<file path="src/rtl/spi_gopigo_cmd_responder_if.sv">
// SPI pins between the command-link master and the board-side responder.
interface spi_gopigo_cmd_responder_if;
  logic sclk_i;
  logic mosi_i;
  logic spi_ss_n_i;
  logic miso_o;
  logic miso_en_o;

  modport master (output sclk_i, mosi_i, spi_ss_n_i, input miso_o, miso_en_o);
  modport slave  (input sclk_i, mosi_i, spi_ss_n_i, output miso_o, miso_en_o);
endinterface

</file>
<file path="src/rtl/spi_gopigo_cmd_responder.sv">
// SPI mode-0 responder: decodes addressed command frames into held motor/LED registers, echoes MOSI on MISO.
//   state  | meaning
//   IDLE   | no frame in progress (ss_n high, or frame abandoned by reset)
//   ADDR   | receiving address byte
//   CMD    | receiving command byte
//   DATA   | receiving payload into staging, pay_cnt bytes still expected
//   IGNORE | frame rejected, wait for ss_n rise and flag it
module spi_gopigo_cmd_responder #(
  parameter logic [7:0] DEV_ADDR    = 8'h08,
  parameter int         SYNC_STAGES = 2
) (
  input  logic                       clk,
  input  logic                       rst,
  spi_gopigo_cmd_responder_if.slave  spi,
  input  logic                       rpi_running_i,
  output logic [7:0]                 motor_pwm_left_o,
  output logic [7:0]                 motor_pwm_rght_o,
  output logic [23:0]                led_eye_left_rgb_o,
  output logic [23:0]                led_eye_rght_rgb_o,
  output logic [23:0]                led_blink_left_rgb_o,
  output logic [23:0]                led_blink_rght_rgb_o,
  output logic                       upd_o,
  output logic [2:0]                 upd_cmd_o,
  output logic                       frame_err_o
);

  typedef enum logic [2:0] {IDLE, ADDR, CMD, DATA, IGNORE} state_t;
  state_t state, state_nxt;

  logic [SYNC_STAGES-1:0] sclk_sync, mosi_sync, ss_sync;
  logic sclk_s, mosi_s, ss_s, sclk_prev, ss_prev, armed;
  logic sclk_rise, sclk_fall, ss_fall, ss_rise, active;
  logic [2:0]  bit_cnt;
  logic [7:0]  rx_sr, tx_sr, byte_val;
  logic        byte_vld, byte_pend;
  logic [1:0]  pay_cnt, cmd_len;
  logic [2:0]  cmd_q;
  logic [23:0] stage;
  logic [7:0]  motor_l_q, motor_r_q, motor_l_nxt, motor_r_nxt;
  logic        commit, discard, cmd_ld, stage_shift;

  assign sclk_s = sclk_sync[SYNC_STAGES-1];
  assign mosi_s = mosi_sync[SYNC_STAGES-1];
  assign ss_s   = ss_sync[SYNC_STAGES-1];

  // Sync chains reset low, so a frame still in progress when rst drops is not seen
  // as a fresh ss_n fall; armed waits for ss_n high before frames are accepted.
  assign sclk_rise = sclk_s & ~sclk_prev;
  assign sclk_fall = ~sclk_s & sclk_prev;
  assign ss_fall   = armed & ss_prev & ~ss_s;
  assign ss_rise   = ss_s & ~ss_prev;
  assign active    = ~ss_s & (state != IDLE);
  assign byte_vld  = active & sclk_rise & (bit_cnt == 3'd7);
  assign byte_val  = {rx_sr[6:0], mosi_s};

  assign spi.miso_o    = tx_sr[7];
  assign spi.miso_en_o = armed & ~ss_s;

  always_comb begin
    case (byte_val)
      8'h01, 8'h02:               cmd_len = 2'd1;
      8'h03, 8'h04, 8'h05, 8'h06: cmd_len = 2'd3;
      default:                    cmd_len = 2'd0;
    endcase
  end

  always_ff @(posedge clk) begin
    if (rst) state <= IDLE;
    else     state <= state_nxt;
  end

  always_comb begin
    state_nxt   = state;
    commit      = 1'b0;
    discard     = 1'b0;
    cmd_ld      = 1'b0;
    stage_shift = 1'b0;
    case (state)
      IDLE:   if (ss_fall) state_nxt = ADDR;
      ADDR:   if (byte_vld) state_nxt = (byte_val == DEV_ADDR) ? CMD : IGNORE;
      CMD: begin
        if (byte_vld) begin
          if (cmd_len != 2'd0) begin
            state_nxt = DATA;
            cmd_ld    = 1'b1;
          end else begin
            state_nxt = IGNORE;
          end
        end
      end
      DATA: begin
        if (byte_vld) begin
          if (pay_cnt == 2'd0) state_nxt = IGNORE;
          else                 stage_shift = 1'b1;
        end
      end
      IGNORE: state_nxt = IGNORE;
      default: state_nxt = IDLE;
    endcase
    if (ss_rise && state != IDLE) begin
      state_nxt = IDLE;
      if (state == DATA && pay_cnt == 2'd0 && bit_cnt == 3'd0) commit  = 1'b1;
      else                                                      discard = 1'b1;
    end
  end

  always_comb begin
    motor_l_nxt = motor_l_q;
    motor_r_nxt = motor_r_q;
    if (commit && cmd_q == 3'd1) motor_l_nxt = stage[7:0];
    if (commit && cmd_q == 3'd2) motor_r_nxt = stage[7:0];
  end

  always_ff @(posedge clk) begin
    if (rst) begin
      sclk_sync            <= '0;
      mosi_sync            <= '0;
      ss_sync              <= '0;
      sclk_prev            <= 1'b0;
      ss_prev              <= 1'b0;
      armed                <= 1'b0;
      bit_cnt              <= 3'd0;
      rx_sr                <= 8'h00;
      tx_sr                <= 8'h00;
      byte_pend            <= 1'b0;
      pay_cnt              <= 2'd0;
      cmd_q                <= 3'd0;
      stage                <= 24'h0;
      motor_l_q            <= 8'h00;
      motor_r_q            <= 8'h00;
      motor_pwm_left_o     <= 8'h00;
      motor_pwm_rght_o     <= 8'h00;
      led_eye_left_rgb_o   <= 24'h0;
      led_eye_rght_rgb_o   <= 24'h0;
      led_blink_left_rgb_o <= 24'h0;
      led_blink_rght_rgb_o <= 24'h0;
      upd_o                <= 1'b0;
      upd_cmd_o            <= 3'd0;
      frame_err_o          <= 1'b0;
    end else begin
      sclk_sync <= {sclk_sync[SYNC_STAGES-2:0], spi.sclk_i};
      mosi_sync <= {mosi_sync[SYNC_STAGES-2:0], spi.mosi_i};
      ss_sync   <= {ss_sync[SYNC_STAGES-2:0], spi.spi_ss_n_i};
      sclk_prev <= sclk_s;
      ss_prev   <= ss_s;
      armed     <= armed | ss_s;

      if (ss_fall) begin
        bit_cnt   <= 3'd0;
        tx_sr     <= 8'h00;
        byte_pend <= 1'b0;
      end else if (active && sclk_rise) begin
        rx_sr   <= byte_val;
        bit_cnt <= bit_cnt + 3'd1;
        if (bit_cnt == 3'd7) byte_pend <= 1'b1;
      end else if (active && sclk_fall) begin
        // first falling edge after a full byte loads it for echo on the next byte
        if (byte_pend) begin
          tx_sr     <= rx_sr;
          byte_pend <= 1'b0;
        end else begin
          tx_sr <= {tx_sr[6:0], 1'b0};
        end
      end

      if (cmd_ld) begin
        pay_cnt <= cmd_len;
        cmd_q   <= byte_val[2:0];
      end else if (stage_shift) begin
        pay_cnt <= pay_cnt - 2'd1;
        stage   <= {stage[15:0], byte_val};
      end

      upd_o       <= commit;
      frame_err_o <= discard;
      if (commit) begin
        upd_cmd_o <= cmd_q;
        case (cmd_q)
          3'd3:    led_eye_left_rgb_o   <= stage;
          3'd4:    led_eye_rght_rgb_o   <= stage;
          3'd5:    led_blink_left_rgb_o <= stage;
          3'd6:    led_blink_rght_rgb_o <= stage;
          default: ;
        endcase
      end

      // stored motor values survive rpi_running_i=0 and reappear when it returns
      motor_l_q        <= motor_l_nxt;
      motor_r_q        <= motor_r_nxt;
      motor_pwm_left_o <= rpi_running_i ? motor_l_nxt : 8'h00;
      motor_pwm_rght_o <= rpi_running_i ? motor_r_nxt : 8'h00;
    end
  end

endmodule
</file>
<file path="src/flat_wrapper.sv">
// flat-port wrapper written by rule: the top's interface ports become plain ports
module spi_gopigo_cmd_responder_flat 
#(
  parameter logic [7:0] DEV_ADDR    = 8'h08,
  parameter int         SYNC_STAGES = 2
)
  (clk, rst, rpi_running_i, motor_pwm_left_o, motor_pwm_rght_o, led_eye_left_rgb_o, led_eye_rght_rgb_o, led_blink_left_rgb_o, led_blink_rght_rgb_o, upd_o, upd_cmd_o, frame_err_o, spi_sclk_i, spi_mosi_i, spi_spi_ss_n_i, spi_miso_o, spi_miso_en_o);
  spi_gopigo_cmd_responder_if spi_i ();
  input  logic clk;
  input  logic rst;
  input  logic rpi_running_i;
  output logic [7:0] motor_pwm_left_o;
  output logic [7:0] motor_pwm_rght_o;
  output logic [23:0] led_eye_left_rgb_o;
  output logic [23:0] led_eye_rght_rgb_o;
  output logic [23:0] led_blink_left_rgb_o;
  output logic [23:0] led_blink_rght_rgb_o;
  output logic upd_o;
  output logic [2:0] upd_cmd_o;
  output logic frame_err_o;
  input wire logic [$bits(spi_i.sclk_i)-1:0] spi_sclk_i;
  input wire logic [$bits(spi_i.mosi_i)-1:0] spi_mosi_i;
  input wire logic [$bits(spi_i.spi_ss_n_i)-1:0] spi_spi_ss_n_i;
  output wire logic [$bits(spi_i.miso_o)-1:0] spi_miso_o;
  output wire logic [$bits(spi_i.miso_en_o)-1:0] spi_miso_en_o;
  assign spi_i.sclk_i = spi_sclk_i;
  assign spi_i.mosi_i = spi_mosi_i;
  assign spi_i.spi_ss_n_i = spi_spi_ss_n_i;
  assign spi_miso_o = spi_i.miso_o;
  assign spi_miso_en_o = spi_i.miso_en_o;
  spi_gopigo_cmd_responder #(.DEV_ADDR(DEV_ADDR), .SYNC_STAGES(SYNC_STAGES)) u_core (.clk(clk), .rst(rst), .spi(spi_i), .rpi_running_i(rpi_running_i), .motor_pwm_left_o(motor_pwm_left_o), .motor_pwm_rght_o(motor_pwm_rght_o), .led_eye_left_rgb_o(led_eye_left_rgb_o), .led_eye_rght_rgb_o(led_eye_rght_rgb_o), .led_blink_left_rgb_o(led_blink_left_rgb_o), .led_blink_rght_rgb_o(led_blink_rght_rgb_o), .upd_o(upd_o), .upd_cmd_o(upd_cmd_o), .frame_err_o(frame_err_o));
endmodule
</file>
<file path="config.mk">
export PLATFORM = ihp-sg13g2
export DESIGN_NAME = spi_gopigo_cmd_responder_flat
export DESIGN_NICKNAME = d
export VERILOG_FILES = /design/src/rtl/spi_gopigo_cmd_responder_if.sv /design/src/rtl/spi_gopigo_cmd_responder.sv /design/src/flat_wrapper.sv
export SDC_FILE = /design/constraint.sdc
export NUM_CORES = 1
export LEC_CHECK = 0
export BUFFER_PORTS_ARGS = -buffer_cell sg13g2_buf_2
export CORE_UTILIZATION = 45
export DETAILED_ROUTE_END_ITERATION = 10
export PLACE_DENSITY = 0.67
export REMOVE_ABC_BUFFERS = 1
export SKIP_LAST_GASP = 1
export SLEW_MARGIN = 0
export SYNTH_ARGS = -nofsm -noshare
export SYNTH_HDL_FRONTEND = slang
export SYNTH_SLANG_ARGS = --single-unit
</file>
<file path="constraint.sdc">
create_clock -name clk -period 3.4 [get_ports clk]
set_clock_uncertainty 0.1 [all_clocks]
set_input_delay 0.17 -clock clk [delete_from_list [all_inputs] [get_ports clk]]
set_output_delay 0.17 -clock clk [all_outputs]
set_load 0.05 [all_outputs]
</file>
Word level (Yosys, flattened, before mapping)
Index checks and enable logic that the tools add are counted.
Word-level totals
  flip-flop bits (word level): 194
  input bits: 6
  output and inout bits: 119
  logic and storage cells: 125
Operators by class
  add/subtract/negate cells: 2
  equal/unequal tests: 24
  multiplexer cells: 26
  bitwise gates (word level): 19
  reductions and logical operators: 29
Operators by type and width (number)
  equality test 8 x 3 -> 1 bit (second input constant): 3
  two-way mux 8 bit: 3
  two-way mux 3 bit: 7
  equality test 8 x 2 -> 1 bit (second input constant): 2
  AND reduction 2 bit: 8
  equality test 3 bit (second input constant): 5
  case mux 3 bit (5 select lines): 1
  equality test 3 x 2 -> 1 bit (second input constant): 4
  two-way mux 1 bit: 12
  != test 2 x 1 -> 1 bit (second input constant): 6
  OR reduction 2 bit: 5
  bitwise AND 1 bit: 9
  inverter 1 bit: 9
  equality test 8 x 1 -> 1 bit (second input constant): 1
  equality test 8 x 4 -> 1 bit (second input constant): 1
  logical AND 1 bit: 7
  equality test 3 x 1 -> 1 bit (second input constant): 2
  zero test 3 bit: 2
  nonzero test 2 bit: 3
  AND reduction 5 bit: 1
  two-way mux 2 bit: 2
  case mux 2 bit (2 select lines): 1
  OR reduction 4 bit: 1
  adder 3 x 1 -> 3 bit (second input constant): 1
  4 further kinds: 4

Logic depth before layout (Yosys ltp)
Gate-level depths: netlist of run 1.
  depth after elaboration: 9
  depth in mapped cells: 10

Worst setup path before layout of run 1
No wires, ideal clock.
  path type: register to register
  from: reg u_core.state[0]
  to: reg u_core.led_blink_left_rgb_o[11]
  setup time: 0.128 ns
  data arrival time: 1.234 ns
  slack: 1.938 ns
  cell stages (with the launch flop): 8
  path buffers: 2
  clock period less this slack: 1.462 ns
  path through: dfrbpq_1 -> nor2b_2 -> nand4_1 -> buf_4 -> nor4_2 -> buf_8 -> nand2_2 -> a21oi_2
Between the ends
  cells in the longest elaborated chain, start to end: 6
  elaborated cells on any way between the ends: 8
  those cells by class: eq/ne (1); mux (2); reduce/logical (5)
Ends and longest elaborated chain
  start: declaration: RTL line spi_gopigo_cmd_responder.sv:28  | state_t state, state_nxt;
  start signal: assignment: RTL line spi_gopigo_cmd_responder.sv:69  | else state <= state_nxt;
  equality test 3 x 2 -> 1 bit: RTL line spi_gopigo_cmd_responder.sv:102  | if (state == DATA && pay_cnt == 2'd0 && bit_cnt == 3'd0) commit = 1'b1;
  logical AND 1 bit (2 in a row): RTL line spi_gopigo_cmd_responder.sv:102
  two-way mux 1 bit: RTL line spi_gopigo_cmd_responder.sv:102
  two-way mux 1 bit *: RTL line spi_gopigo_cmd_responder.sv:100  | if (ss_rise && state != IDLE) begin
  AND reduction 2 bit (no line) *
  end signal: assignment: RTL line spi_gopigo_cmd_responder.sv:181  | 3'd5: led_blink_left_rgb_o <= stage;
  end: declaration: RTL line spi_gopigo_cmd_responder.sv:20  | output logic [23:0] led_blink_left_rgb_o,
Every way passes the cells marked *; elsewhere a longest branch is shown, timed or not.
A chain may end at the register's enable or synchronous reset.

Worst setup path after layout of run 1
  from: reg u_core.state[0]
  to: reg u_core.led_eye_left_rgb_o[13]
Between the ends
  cells in the longest elaborated chain, start to end: 6
  elaborated cells on any way between the ends: 8
  those cells by class: eq/ne (1); mux (2); reduce/logical (5)
Ends and longest elaborated chain
  equality test 3 x 2 -> 1 bit: RTL line spi_gopigo_cmd_responder.sv:102
  logical AND 1 bit (2 in a row): RTL line spi_gopigo_cmd_responder.sv:102
  two-way mux 1 bit: RTL line spi_gopigo_cmd_responder.sv:102
  two-way mux 1 bit *: RTL line spi_gopigo_cmd_responder.sv:100
  AND reduction 2 bit (no line) *
  end signal: assignment: RTL line spi_gopigo_cmd_responder.sv:179  | 3'd3: led_eye_left_rgb_o <= stage;
  end: declaration: RTL line spi_gopigo_cmd_responder.sv:18  | output logic [23:0] led_eye_left_rgb_o,
Marks and branches as above.

==> results of run 1 <==
## power by group through the flow
stage / combinational (W) / sequential [W] / clock, W
2_1_floorplan: 0.0000493 / 0.00313 / 0
3_3_place_gp: 0.0000873 / 0.00313 / 0
3_5_place_dp: 0.0000878 / 0.00313 / 0
4_1_cts: 0.0000919 / 0.00310 / 0.00212
5_1_grt: 0.000110 / 0.00310 / 0.00222
6_report: 0.0000954 / 0.00310 / 0.00209
## final timing paths
check	startpoint	to	slack (ns)	cells after the start
worst max-delay path	u_core.state[0]	u_core.led_eye_left_rgb_o[13]	1.17	8
worst min-delay path	u_core.ss_sync[0]	u_core.ss_sync[1]	0.16	1
worst max register to register	u_core.state[0]	u_core.led_eye_left_rgb_o[13]	1.17	8
worst min register to register	u_core.ss_sync[0]	u_core.ss_sync[1]	0.16	1
## what timing repair did
| action | in CTS | in global routing |
|---|---|---|
| hold endpoints to repair | 5 | 0 |
| setup endpoints to repair | 0 | 0 |
| setup buffers | 0 | 0 |
| hold buffers | 5 | 0 |
## layer usage
layer	share of wire	wire, um
Metal2	0.56	17000
Metal3	0.43	13000
Metal4	0.015	446
Metal5	0	0
## stage by stage
step	hold slack [ns]	total power, W	setup WS (ns)	std cells	util
finish	0.162	0.00529	1.17	1229	0.571
global route	0.168	0.00543	1.03	1229	0.571
CTS	0.164	0.00532	1.19	1229	0.571
floorplan	0.120	0.00318	1.08	978	-
global placement	0.149	0.00322	1.29	1173	0.525
detailed placement	0.156	0.00322	1.22	1173	0.525
## worst max-delay path, delay by kind of cell (launching register included)
kind / cells / cell delay (ns)
AOI/OAI and AO/OA: 1 / 0.06
DFF: 1 / 0.22
buffers and inverters: 3 / 0.71
and+or+nand+nor: 4 / 1.01
## layout by cell type (no fill, tap or decap)
cell type	netlist	layout
sg13g2_nor2_1	18	18
sg13g2_buf_1	58	70
sg13g2_tiehi	1	194
sg13g2_o21ai_1	13	13
sg13g2_nor4_1	3	3
sg13g2_or4_1	3	3
sg13g2_a21oi_1	88	88
sg13g2_nand2_1	215	215
sg13g2_and3_1	4	4
sg13g2_or3_1	2	2
sg13g2_dlygate4sd3_1	0	5
sg13g2_nand2b_1	5	5
sg13g2_nand4_1	8	8
sg13g2_nand2_2	60	60
sg13g2_a22oi_1	1	1
sg13g2_a21oi_2	60	60
sg13g2_and2_1	21	21
sg13g2_and4_1	3	3
sg13g2_buf_2	5	125
sg13g2_buf_8	12	33
sg13g2_dfrbpq_1	194	194
sg13g2_inv_1	7	9
sg13g2_nor2b_1	37	37
sg13g2_nor4_2	5	5
sg13g2_buf_16	0	16
sg13g2_or2_1	2	2
sg13g2_xnor2_1	2	2
sg13g2_mux2_1	21	21
sg13g2_nor2b_2	1	1
sg13g2_nor3_1	3	3
sg13g2_nand3_1	6	6
sg13g2_xor2_1	2	2
## sequential cells by signal, summed over array words and instances, names as in the netlist, 3 cells and up
register,count
u_core.bit_cnt,3
u_core.cmd_q,3
u_core.led_blink_left_rgb_o,24
u_core.led_blink_rght_rgb_o,24
u_core.led_eye_left_rgb_o,24
u_core.led_eye_rght_rgb_o,24
u_core.motor_l_q,8
u_core.motor_pwm_left_o,8
u_core.motor_pwm_rght_o,8
u_core.motor_r_q,8
u_core.rx_sr,8
u_core.stage,24
u_core.state,3
u_core.tx_sr,8
u_core.upd_cmd_o,3
## logic make-up after synthesis
logic type / after synthesis
AND/OR/NAND/NOR: 396
flip-flops: 194
AO/OA/AOI/OAI: 162
buffers and inverters: 83
multiplexers: 21
XOR/XNOR: 4
other: 1
## layout make-up
type                       instances  area (um^2)  area share
multi-input combinational        583         5660       0.285
sequential                       194         9500       0.479
clock buffer                      49         1500      0.0758
tie                              194         1410      0.0709
inverter                           7         38.1     0.00192
timing repair buffer             200         1720      0.0869
clock inverter                     2         10.9    0.000549
==> impl_results.md, run 1 <==
* Outcome: complete, but fails checks
* Failing checks: fanout limit
* Routability-driven placement congestion ratio at ~0.52
* Kind of end point of the critical path: flip-flop
* Number of distinct standard cells referenced by the synthesized netlist at 31
* Data arrival time of the critical path at roughly 2.4 ns
* Clk slew on worst S/H paths at 0.03 ns
* Metal3 track demand over resource at 0.129
* CTS HTree Levels at 5
* Clock Sinks at 194
* Yosys reg bits at roughly 190
* Most frequent CP cell: sg13g2_buf_1
* Crit path max-delay cell type: sg13g2_nor4_2
* Internal power summed over all cells at ~0.0045 W
* First-pass GRT wire length at 47900 um
* Unrepaired setup endpoints after global routing: no
* Wire length after detailed routing at 30400 um
* Global-route usage over all layers at 0.0820
* Static leakage at 1040 nW
* Cell with the most instances after synthesis: sg13g2_nand2_1
* Count of max-cap constraint violations at 0
* Die Area at about 0.050 mm^2
* Fraction of post-synthesis cell area in the top cell type by area at 0.595
* Critical Path Source Type: flip-flop
* Max-fanout violation count at 1
* Mapped Cells at 861
* Total power density per cell area at 267 mW/mm^2
* Multiplexer share of the synthesized area at 0.0239
* Total Neg Setup Slack at 0 ns
* Max FO, Critical Path at 8
* Final ANT Viol Nets at 0
* Top post-synthesis cells by area: sg13g2_dfrbpq_1 60%, sg13g2_nand2_1 9.8%, sg13g2_a21oi_2 5.5%
* Via count of the first global-routing pass at 6909
* Tcrit/Tclk final at 0.654
* Antenna violations before repair at 0
* Combinational cell fraction of total power at 0.018
* Worst path max stage delay at 0.39 ns
* Sequential cell area fraction in the yosys report at 0.595
* Slew at the pin closest to its max-slew limit at 0.640 ns
* Maximum number of pins on one net before global-route repair at 17
* Dominant combinational cell family by area after synthesis: simple AND/OR/NAND/NOR gates
* I/O Pins at 125
* Longest Clk Path Bufs at 3
* Sw power at 0.000769 W
* Netlist area before placement at 0.0160 mm^2
* Post-synthesis cell type with the largest combined area: sg13g2_dfrbpq_1
* Wirelength per Cell at roughly 25 um
* Critical path, cell by cell: nor2b_2 -> nand4_1 -> buf_1 -> nor4_2 -> buf_2 -> buf_1 -> nand2_2 -> a21oi_2
* Min Tclk post-route at 2.23 ns
* Global route total overflow at 0
* Detailed Place HPWL at 23000 um
* Part of the total power dissipated in sequential elements at 0.587
* Row count at 49
* Number of setup violations in the final report at 0
* Metal2 demand-to-capacity share in global routing at 0.206
* Final Max Slew Viols at 0
* Post-CTS resize count at 0
* Synth Warn # at 1
* Net count, final at 1235
* Proportion of layout cells with a drive suffix above 1 at 0.244
* Tap Count at 0
* Die height at about 220 um
* Area share of xor/xnor cells in the synthesized design at 0.00364
* TritonCTS clock tree: built
* Number of hold violations in the final report at 0
* Drt initial violations at 225
* Count of TritonRoute iterations in the first routing pass at 4
* Via count normalized by instance count at between 5 and 6
* Worst-skew pair later-pin latency at 0.38 ns
* Most used DFF post-synth: sg13g2_dfrbpq_1
* Synthesized-area fraction occupied by and/or/nand/nor cells at 0.214
* Total placed instance area at 0.0182 mm^2
* DRC violations left at 0
* Maximum achievable frequency at around 450 MHz
* Synthesized area per cell at around 19 um^2
* Area Overhead vs Synth at 24.3%
* Relative slew slack at 0.745
* Synthesized-area fraction occupied by ao, oa, aoi and oai cells at 0.113
* Switching fraction of total power at 0.145
* GRT Metal4 Usage at 0.00200
* Total clock buffers created by CTS at 49
* Effective utilization at floorplan at 0.459
* Number of filler cells placed in the layout at 1852
* Area of all placed cells without fillers at 0.0198 mm^2
* Port Buffer Count at 124
* Clock root buffer master: sg13g2_buf_8
* Top cell types by occurrence after synthesis: 215 x sg13g2_nand2_1, 194 x sg13g2_dfrbpq_1, 88 x sg13g2_a21oi_1
* Min-delay worst type: flip-flop to flip-flop
* Critical path class: flip-flop to flip-flop
* Max rail drop VDD at 0.00670 V
* Number of diodes added for antenna fixing at 0
* Area of the placeable core at 0.0348 mm^2
* Busiest layer in global routing: Metal2
* Total vias in the final route at 6361
* X dimension of the die at 223 um
* Clock network fraction of total power at 0.395
* CP Data Required Time at ~3.5 ns
Note: power is estimated with default switching activity, not from simulation.
==> inputs of run 2 (changes only) <==
--- a/config.mk
+++ b/config.mk
@@ -8,7 +8,7 @@
 export BUFFER_PORTS_ARGS = -buffer_cell sg13g2_buf_2
 export CORE_UTILIZATION = 45
 export DETAILED_ROUTE_END_ITERATION = 10
-export PLACE_DENSITY = 0.67
+export PLACE_DENSITY = 0.69
 export REMOVE_ABC_BUFFERS = 1
 export SKIP_LAST_GASP = 1
 export SLEW_MARGIN = 0
==> constraint.sdc (replaced) <==
create_clock -name clk -period 1.9 [get_ports clk]
set_clock_uncertainty 0.1 [all_clocks]
set_input_delay 0.095 -clock clk [delete_from_list [all_inputs] [get_ports clk]]
set_output_delay 0.095 -clock clk [all_outputs]
set_load 0.05 [all_outputs]
==> run 2 against run 1 <==
  * The flow still finishes with violations (fanout limit)
  * Count of clock-buffer cells in the layout did not move
  * First-iteration DRC count rose by 32%
  * Non-clock buffer count rose by 23
  * Largest power group unchanged
==> impl_results.md, run 2 (synthesized netlist as in run 1, its figures left out) <==
* Outcome: complete, but fails checks
* Failing checks: fanout limit
* Port Buffer Count at 124 (unchanged)
* Internal power summed over all cells at 0.00809 W (+79%)
* Switching fraction of total power at 0.144 (-0.00104)
* Total power density per cell area at 471 mW/mm^2 (+77%)
* Maximum achievable frequency at 603 MHz (+34%)
* Count of TritonRoute iterations in the first routing pass at 4 (unchanged)
* Sw power at 0.00137 W (+78%)
* Worst path max stage delay at 0.22 ns (-0.17 ns)
* Kind of end point of the critical path: flip-flop
* Final ANT Viol Nets at 0 (unchanged)
* Maximum number of pins on one net before global-route repair at 17 (unchanged)
* Via count of the first global-routing pass at 6903 (-0.087%)
* Proportion of layout cells with a drive suffix above 1 at 0.259 (+0.0147)
* Critical path class: flip-flop to flip-flop
* Die height at 223 um (unchanged)
* Clock Sinks at 194 (unchanged)
* Unrepaired setup endpoints after global routing: no
* Most frequent standard cell in the layout excluding fill and tap cells: sg13g2_nand2_1
* CTS HTree Levels at 5 (unchanged)
* Area Overhead vs Synth at 25.8%
* Crit path max-delay cell type: sg13g2_dfrbpq_1
* Row count at 49 (unchanged)
* Wirelength per Cell at 24.1 um (-2.8%)
* Tcrit/Tclk final at 0.873 (+0.219)
* Longest Clk Path Bufs at 3 (unchanged)
* Min Tclk post-route at 1.66 ns (-0.566 ns)
* Number of filler cells placed in the layout at 1813 (-2.1%)
* Final design utilization at 0.578 (+0.00720)
* Net count, final at 1258 (+1.9%)
* Clock network fraction of total power at 0.394 (about the same)
* Die Area at 0.0499 mm^2 (unchanged)
* Number of hold violations in the final report at 0 (unchanged)
* Number of diodes added for antenna fixing at 0 (unchanged)
* Total vias in the final route at 6631 (+4.2%)
* Area of the placeable core at 0.0348 mm^2 (unchanged)
* Slew at the pin closest to its max-slew limit at 0.375 ns (-0.265 ns)
* Part of the total power dissipated in sequential elements at 0.587 (about the same)
* Global-route usage over all layers at 0.0815 (-0.000535)
* Effective utilization at floorplan at 0.459 (unchanged)
* Count of max-cap constraint violations at 0 (unchanged)
* TritonCTS clock tree: built
* Drt initial violations at 298 (+32%)
* DRC violations left at 0 (unchanged)
* I/O Pins at 125 (unchanged)
* Total buffers and inverters traversed by the critical path at 4 (+1)
* Min-delay worst type: input port to flip-flop
* Global route total overflow at 0 (unchanged)
* Worst-skew pair later-pin latency at 0.38 ns (about the same)
* Relative slew slack at 0.850 (+0.106)
* Routability-driven placement congestion ratio at 0.515 (-1.0%)
* Most frequent CP cell: sg13g2_buf_2
* Clk slew on worst S/H paths at 0.03 ns (about the same)
* Via count normalized by instance count at 5.30 (+2.3%)
* X dimension of the die at 223 um (unchanged)
* Total clock buffers created by CTS at 49 (unchanged)
* Critical Path Source Type: flip-flop
* Static leakage at 1040 nW (-0.59%)
* Wire length after detailed routing at 30100 um (-0.98%)
* Max-fanout violation count at 1 (unchanged)
* First-pass GRT wire length at 47800 um (-0.27%)
* Detailed Place HPWL at 23100 um (+0.18%)
* Tap Count at 0 (unchanged)
* Final Max Slew Viols at 0 (unchanged)
* Clock root buffer master: sg13g2_buf_8
* Critical path, cell by cell: nor2b_2 -> nand4_1 -> buf_2 -> buf_1 -> nor4_2 -> buf_2 -> buf_2 -> nand2_1 -> a21oi_1
* Max FO, Critical Path at 7 (-1)
* Number of setup violations in the final report at 0 (unchanged)
* Max rail drop VDD at 0.0169 V (+150%)
* Combinational cell fraction of total power at 0.019 (about the same)
* Data arrival time of the critical path at 1.81 ns (-0.56 ns)
* Total Neg Setup Slack at 0 ns (unchanged)
* Antenna violations before repair at 0 (unchanged)
* Post-CTS resize count at 0 (unchanged)
* Commonest non-fill, non-tap cells in the layout: 215 x sg13g2_nand2_1, 194 x sg13g2_dfrbpq_1, 194 x sg13g2_tiehi
* CP Data Required Time at 2.05 ns (-1.49 ns)
* Cell family with most CP delay: buffers and inverters
-- run 2: cell count changes in the layout (fill, tap and decap cells not counted), sizes merged --
cell | previous run | this run
buf | 244 | 267
-- run 2: layout make-up --
| class | instances | area, um^2 | share of cell area |
|---|---|---|---|
| sequential | 194 | 9500 | 0.473 |
| multi-input combinational | 583 | 5660 | 0.282 |
| timing repair buffer | 223 | 1970 | 0.0982 |
| clock buffer | 49 | 1500 | 0.0748 |
| tie | 194 | 1410 | 0.0701 |
| inverter | 7 | 38.1 | 0.00190 |
| clock inverter | 2 | 10.9 | 0.000542 |
-- run 2: routing by layer --
metal   global-route usage  vias up  wire, um
Metal1                   -     3559         -
Metal5                   0        -         0
Metal3               0.128       93     13200
Metal4            0.000261        0       729
Metal2               0.206     2979     16300
-- run 2: worst register-to-register path, stage by stage, from the launching register on --
cell and delay (ns):
sg13g2_dfrbpq_1 0.22, sg13g2_nor2b_2 0.20, sg13g2_nand4_1 0.13, sg13g2_buf_2 0.12, sg13g2_buf_1 0.11, sg13g2_nor4_2 0.14
sg13g2_buf_2 0.18, sg13g2_buf_2 0.18, sg13g2_nand2_1 0.08, sg13g2_a21oi_1 0.07
-- run 2: path summary, 6_finish.rpt --
path                                         from                        endpoint  slack (ns)  depth (start not counted)
worst max register to register    u_core.state[0]  u_core.led_blink_left_rgb_o[0]        0.24                          9
worst min-delay path                   spi_mosi_i             u_core.mosi_sync[0]        0.15                          3
worst min register to register  u_core.ss_sync[0]               u_core.ss_sync[1]        0.16                          1
worst max-delay path              u_core.state[0]  u_core.led_blink_left_rgb_o[0]        0.24                          9
-- run 2: what timing repair did --
item | CTS | global route
endpoints found under the setup margin | 0 | 3
endpoints found under the hold margin | 11 | 5
hold buffers | 4 | 1
setup buffers | 0 | 2
-- run 2: power by group through the flow --
stage / Clock (W) / Combinational [W] / Sequential [W]
after floorplan: 0 / 0.0000882 / 0.00560
after global placement: 0 / 0.000159 / 0.00560
after detailed placement: 0 / 0.000162 / 0.00560
after CTS: 0.00378 / 0.000168 / 0.00555
after global routing: 0.00395 / 0.000201 / 0.00555
final: 0.00373 / 0.000176 / 0.00556
-- run 2: stage by stage --
| stage | power [W] | hold slack (ns) | cells | setup WS [ns] | area [um^2] |
|---|---|---|---|---|---|
| finish | 0.00946 | 0.146 | 1252 | 0.241 | 20100 |
| global placement | 0.00576 | 0.150 | 1194 | 0.186 | 18500 |
| detailed placement | 0.00577 | 0.149 | 1194 | 0.117 | 18500 |
| global route | 0.00971 | 0.0929 | 1252 | 0.124 | 20100 |
| floorplan | 0.00569 | 0.0449 | 978 | -0.419 | 16600 |
| CTS | 0.00950 | 0.00678 | 1249 | 0.130 | 20100 |
